==> src/rtl/fuzz_mon_pkg.sv <==
// Shared types and constants for the fuzz output signature monitor.
// Holds the FSM state encoding, default MISR constants and readout word order.
package fuzz_mon_pkg;

    typedef enum logic [1:0] {
        IDLE    = 2'd0,
        CAPTURE = 2'd1,
        DRAIN   = 2'd2,
        DONE    = 2'd3
    } mon_state_e;

    localparam logic [31:0] DEF_POLY = 32'h04C11DB7;
    localparam logic [31:0] DEF_SEED = 32'hFFFFFFFF;

    localparam logic [1:0] WORD_CNT  = 2'd0;
    localparam logic [1:0] WORD_SIG  = 2'd1;
    localparam logic [1:0] WORD_MASK = 2'd2;
    localparam int         NWORDS    = 3;

endpackage

==> src/rtl/sig_fold_misr.sv <==
// XOR-folds a wide bus into SIG_W-bit chunks and computes the MISR next state.
// Purely combinational; the top chunk is zero-extended when OUT_W is not a multiple of SIG_W.
module sig_fold_misr #(
    parameter int               OUT_W = 330,
    parameter int               SIG_W = 32,
    parameter logic [SIG_W-1:0] POLY  = 32'h04C11DB7
) (
    input  logic [OUT_W-1:0] data_i,
    input  logic [SIG_W-1:0] sig_i,
    output logic [SIG_W-1:0] fold_o,
    output logic [SIG_W-1:0] sig_next_o
);
    localparam int NCH = (OUT_W + SIG_W - 1) / SIG_W;

    logic [NCH*SIG_W-1:0] padded;
    logic [SIG_W-1:0]     fold;

    always_comb begin
        padded              = '0;
        padded[OUT_W-1:0]   = data_i;
        fold                = '0;
        for (int k = 0; k < NCH; k++) begin
            fold = fold ^ padded[k*SIG_W +: SIG_W];
        end
    end

    assign fold_o     = fold;
    assign sig_next_o = {sig_i[SIG_W-2:0], 1'b0} ^ (sig_i[SIG_W-1] ? POLY : '0) ^ fold;

endmodule

==> src/rtl/fuzz_out_sig_monitor.sv <==
// Compacts sampled DUT outputs into a MISR signature, sample count and activity mask,
// then drains {cnt, sig, mask} over a registered valid/ready word stream.
module fuzz_out_sig_monitor
    import fuzz_mon_pkg::*;
#(
    parameter int               OUT_W       = 330,
    parameter int               SIG_W       = 32,
    parameter logic [SIG_W-1:0] POLY        = DEF_POLY,
    parameter logic [SIG_W-1:0] SEED        = DEF_SEED,
    parameter int               MAX_SAMPLES = 0
) (
    input  logic             clk,
    input  logic             rst_n,
    input  logic             start,
    input  logic             stop,
    input  logic             sample_en,
    input  logic [OUT_W-1:0] data_in,
    output logic             rd_valid,
    input  logic             rd_ready,
    output logic [SIG_W-1:0] rd_data,
    output logic             rd_last,
    output logic             busy,
    output logic             done
);
    localparam logic [1:0] LAST_WORD = 2'(NWORDS - 1);

    mon_state_e       state_q, state_d;
    logic [SIG_W-1:0] sig_q, sig_d;
    logic [SIG_W-1:0] cnt_q, cnt_d;
    logic [SIG_W-1:0] mask_q, mask_d;
    logic [1:0]       widx_q, widx_d;
    logic             rd_valid_q, rd_valid_d;
    logic [SIG_W-1:0] rd_data_q, rd_data_d;
    logic             rd_last_q, rd_last_d;
    logic [SIG_W-1:0] fold;
    logic [SIG_W-1:0] sig_next;

    sig_fold_misr #(
        .OUT_W (OUT_W),
        .SIG_W (SIG_W),
        .POLY  (POLY)
    ) u_fold (
        .data_i     (data_in),
        .sig_i      (sig_q),
        .fold_o     (fold),
        .sig_next_o (sig_next)
    );

    always_comb begin
        state_d    = state_q;
        sig_d      = sig_q;
        cnt_d      = cnt_q;
        mask_d     = mask_q;
        widx_d     = widx_q;
        rd_valid_d = rd_valid_q;
        rd_data_d  = rd_data_q;
        rd_last_d  = rd_last_q;
        unique case (state_q)
            IDLE, DONE: begin
                if (start) begin
                    state_d = CAPTURE;
                    sig_d   = SEED;
                    cnt_d   = '0;
                    mask_d  = '0;
                end
            end
            CAPTURE: begin
                if (sample_en) begin
                    sig_d  = sig_next;
                    cnt_d  = (cnt_q == '1) ? cnt_q : cnt_q + SIG_W'(1);
                    mask_d = mask_q | fold;
                end
                // A sample coinciding with stop is folded in, so word0 must use cnt_d.
                if (stop || (sample_en && (MAX_SAMPLES != 0) && (cnt_d == SIG_W'(MAX_SAMPLES)))) begin
                    state_d    = DRAIN;
                    widx_d     = WORD_CNT;
                    rd_valid_d = 1'b1;
                    rd_data_d  = cnt_d;
                    rd_last_d  = 1'b0;
                end
            end
            DRAIN: begin
                if (rd_ready) begin
                    if (widx_q == LAST_WORD) begin
                        state_d    = DONE;
                        rd_valid_d = 1'b0;
                        rd_last_d  = 1'b0;
                    end else begin
                        widx_d    = widx_q + 2'd1;
                        rd_data_d = (widx_q == WORD_CNT) ? sig_q : mask_q;
                        rd_last_d = (widx_q + 2'd1 == LAST_WORD);
                    end
                end
            end
            default: state_d = IDLE;
        endcase
    end

    always_ff @(posedge clk or negedge rst_n) begin
        if (!rst_n) begin
            state_q    <= IDLE;
            sig_q      <= SEED;
            cnt_q      <= '0;
            mask_q     <= '0;
            widx_q     <= WORD_CNT;
            rd_valid_q <= 1'b0;
            rd_data_q  <= '0;
            rd_last_q  <= 1'b0;
        end else begin
            state_q    <= state_d;
            sig_q      <= sig_d;
            cnt_q      <= cnt_d;
            mask_q     <= mask_d;
            widx_q     <= widx_d;
            rd_valid_q <= rd_valid_d;
            rd_data_q  <= rd_data_d;
            rd_last_q  <= rd_last_d;
        end
    end

    assign rd_valid = rd_valid_q;
    assign rd_data  = rd_data_q;
    assign rd_last  = rd_last_q;
    assign busy     = (state_q == CAPTURE) || (state_q == DRAIN);
    assign done     = (state_q == DONE);

endmodule
==> config.mk <==
export PLATFORM = ihp-sg13g2
export DESIGN_NAME = fuzz_out_sig_monitor
export DESIGN_NICKNAME = d
export VERILOG_FILES = /design/src/rtl/fuzz_mon_pkg.sv /design/src/rtl/sig_fold_misr.sv /design/src/rtl/fuzz_out_sig_monitor.sv
export SDC_FILE = /design/constraint.sdc
export NUM_CORES = 1
export LEC_CHECK = 0
export BUFFER_PORTS_ARGS = -buffer_cell sg13g2_buf_2
export CAP_MARGIN = 20
export CORE_MARGIN = 24
export CORE_UTILIZATION = 55
export CTS_CLUSTER_DIAMETER = 200
export DETAILED_ROUTE_END_ITERATION = 8
export PLACE_DENSITY = 0.85
export SLEW_MARGIN = 20
export SYNTH_ARGS = -nofsm -noshare
export SYNTH_HDL_FRONTEND = slang
export SYNTH_HIERARCHICAL = 1
export SYNTH_SLANG_ARGS = --single-unit
==> constraint.sdc <==
create_clock -name clk -period 4.35 [get_ports clk]
set_input_delay 0.2175 -clock clk [delete_from_list [all_inputs] [get_ports clk]]
set_output_delay 0.2175 -clock clk [all_outputs]
set_load 0.05 [all_outputs]
==> impl_metrics.json <==
{
  "status": "finished, violations left",
  "violations": "max-fanout violations",
  "cts_buffers": 49,
  "nWellTaps": 0,
  "drtIter0Drc": 621,
  "first_pass_iters": 5,
  "cts.reportedPaths.clkPinSlew_ps": 30,
  "p_leak_nw": 775,
  "fillers": 1379,
  "initial_core_util_pct": 56.1,
  "yosysSeqAreaShare_pct": 36.5,
  "post_cts.repair.setup_buffers": 0,
  "worst-path-max-fanout": 8,
  "rr_endpoint": "rd_data[12]",
  "clkSinkCount": 134,
  "cts_tree": "done",
  "worst-path-stages": 10,
  "endpoint_kind": "flop",
  "hold_violations": 0,
  "grt_max_degree": 17,
  "fin_tns_setup_ps": 0,
  "slew_viol_final": 0,
  "path_delay_family": "simple AND/OR/NAND/NOR gates",
  "ant_nets": 0,
  "critPathLaunchType": "flop",
  "synth_area_sq_um": 18000,
  "area_growth_pct": 26.6,
  "setup_viol_count_final": 0,
  "htreeDepth": 5,
  "crit_buf_inv": 4,
  "max_freq_ghz": 0.489,
  "max_cap_violations": 0,
  "grt-ovfl-total": 0,
  "die_y_um": 229,
  "yosys_most_used_dff": "dfrbpq_1",
  "ir_drop_uv": 3820,
  "grt.total_usage_pct": 12.3,
  "first_global_vias": 9568,
  "postCtsResizedCells": 0,
  "antenna_cells": 0,
  "synth_area_per_cell_sq_um": 15.2,
  "routabilityCongestion": 0.616,
  "worstPathArrival_ps": 2290,
  "layout_commonest_cell": "buf_2",
  "ys_ff_latch": 134,
  "grt_setup_unrepaired": "false",
  "drv_fanout": 1,
  "wl_per_cell_um": 30.8,
  "antenna_found_initial": 0,
  "finalCriticalPeriod_ps": 2050,
  "crit_end": "rd_data[12]",
  "cts_root_buffer": "buf_8",
  "hold_buffers": 0,
  "post-dp-hpwl_um": 39900,
  "grt_pass1_wl_um": 72500,
  "tightest_slew_ps": 541,
  "syn_nets": 1516,
  "final_nets": 1944,
  "routed_wl_um": 49600,
  "via_per_inst": 6.00,
  "final_cell_mix": "buf_2, xnor2_1, o21ai_1, dfrbpq_1, a21oi_1",
  "power_density_nw_per_um2": 277,
  "dieArea_sq_um": 52400,
  "crit_start": "state_q[1]",
  "critPathMaxStageDelay_ps": 310,
  "port-buffer-count": 371,
  "r2r_cells": 10,
  "multi_input_area_sq_um": 10400,
  "fin_skew_ps": 9.92,
  "synthCells": 1180,
  "layout-drive-gt1-share_pct": 26.6,
  "required_ps": 4600,
  "drc": 0,
  "clock_path_buffers": 3,
  "seq_area_sq_um": 6560,
  "r2r_slack_ps": 2300,
  "rr_startpoint": "state_q[1]",
  "dr_total_vias": 9675,
  "crit_type": "reg -> reg",
  "hold_class": "in -> reg",
  "maxSlewHeadroom_pct": 78.4,
  "fin_area_sq_um": 22800,
  "dpl-instance-area_sq_um": 21200,
  "yosysUniqueCellTypes": 33,
  "yosysWarningCount": 4,
  "die_width_um": 229,
  "fin_crit_sh_pct": 47.1,
  "core_area_sq_um": 32100,
  "ioPinCount": 372,
  "crit_slowest_cell": "nand2b_1",
  "worstSkewPairLatency_ps": 370,
  "rows": 47,
  "cp_cell_sequence": "nand2b_1 > nor3_1 > or2_1 > buf_1 > buf_1 > buf_1 > buf_1 > nand3_1 > o21ai_1 > a21oi_2",
  "cpMostUsedCell": "buf_1"
}
==> flip-flops by register name (all words and copies together) (netlist names) <==
signal and cells:
cnt_q 32, mask_q 32, rd_data 32, sig_q 32, state_q 2, widx_q 2, rd_last 1, rd_valid 1
==> power by group <==
part,switching [W],internal (W)
sequential,0.000218,0.00226
combinational,0.00142,0.000838
clock,0.000478,0.00109
total,0.00212,0.00419
==> cells in the mapped netlist, drive strengths merged, types with 8 or more instances <==
library cell,n,area share (%)
inv,60,1.8
a21o,10,0.71
nand3,38,1.9
nor2,59,2.4
xor2,55,4.4
xnor2,344,28
a21oi,97,4.9
nand4,11,0.67
and4,8,0.65
and2,15,0.76
dfrbpq,134,36
nand2,92,3.7
buf,72,3.8
o21ai,143,7.2
==> metrics by stage <==
step / power, W / utilization, % / hold WS (ps) / std cells / setup WS, ps
2_1_floorplan: 0.00397 / - / 261 / 1180 / 2930
6_report: 0.00630 / 71.0 / 39.5 / 1612 / 2300
5_1_grt: 0.00657 / 71.0 / 8.23 / 1612 / 2150
3_3_place_gp: 0.00457 / 66.2 / 272 / 1557 / 2490
4_1_cts: 0.00627 / 71.0 / 19.4 / 1612 / 2350
3_5_place_dp: 0.00465 / 66.2 / 278 / 1557 / 2380
==> metal layers <==
| metal | GRT usage, % | wire length (um) | vias up |
|---|---|---|---|
| Metal1 | - | - | 4810 |
| Metal2 | 30.9 | 25500 | 4461 |
| Metal3 | 19.4 | 21900 | 400 |
| Metal4 | 0.253 | 2240 | 4 |
| Metal5 | 0 | 27 | - |
==> worst min-delay path by stage <==
stage	startpoint	slack [ps]	cells past startpoint	end
after floorplan	mask_q[26]	260	2	mask_q[26]
after global placement	mask_q[13]	270	2	mask_q[13]
after detailed placement	mask_q[13]	280	2	mask_q[13]
after CTS	start	20	2	state_q[1]
after global routing	start	8	2	state_q[1]
final	start	40	2	state_q[1]
==> cell type report <==
class | count | share of cell area (%)
Clock buffer | 49 | 6.61
Clock inverter | 6 | 0.143
Inverter | 60 | 1.43
Multi-Input combinational cell | 914 | 45.7
Sequential cell | 134 | 28.8
Timing Repair Buffer | 449 | 17.3
==> kinds of logic (layout without fill, tap and decap cells) <==
group                     count (synthesis)  after routing  share of synthesized area [%]
buffers and inverters                   132            564                           5.66
muxes                                     4              4                          0.403
and+or+nand+nor                         252            252                           11.8
xor gates and xnor gates                399            399                           32.2
DFF                                     134            134                           36.5
AOI/OAI and AO/OA                       259            259                           13.4
Note: power is estimated with default switching activity, not from simulation.
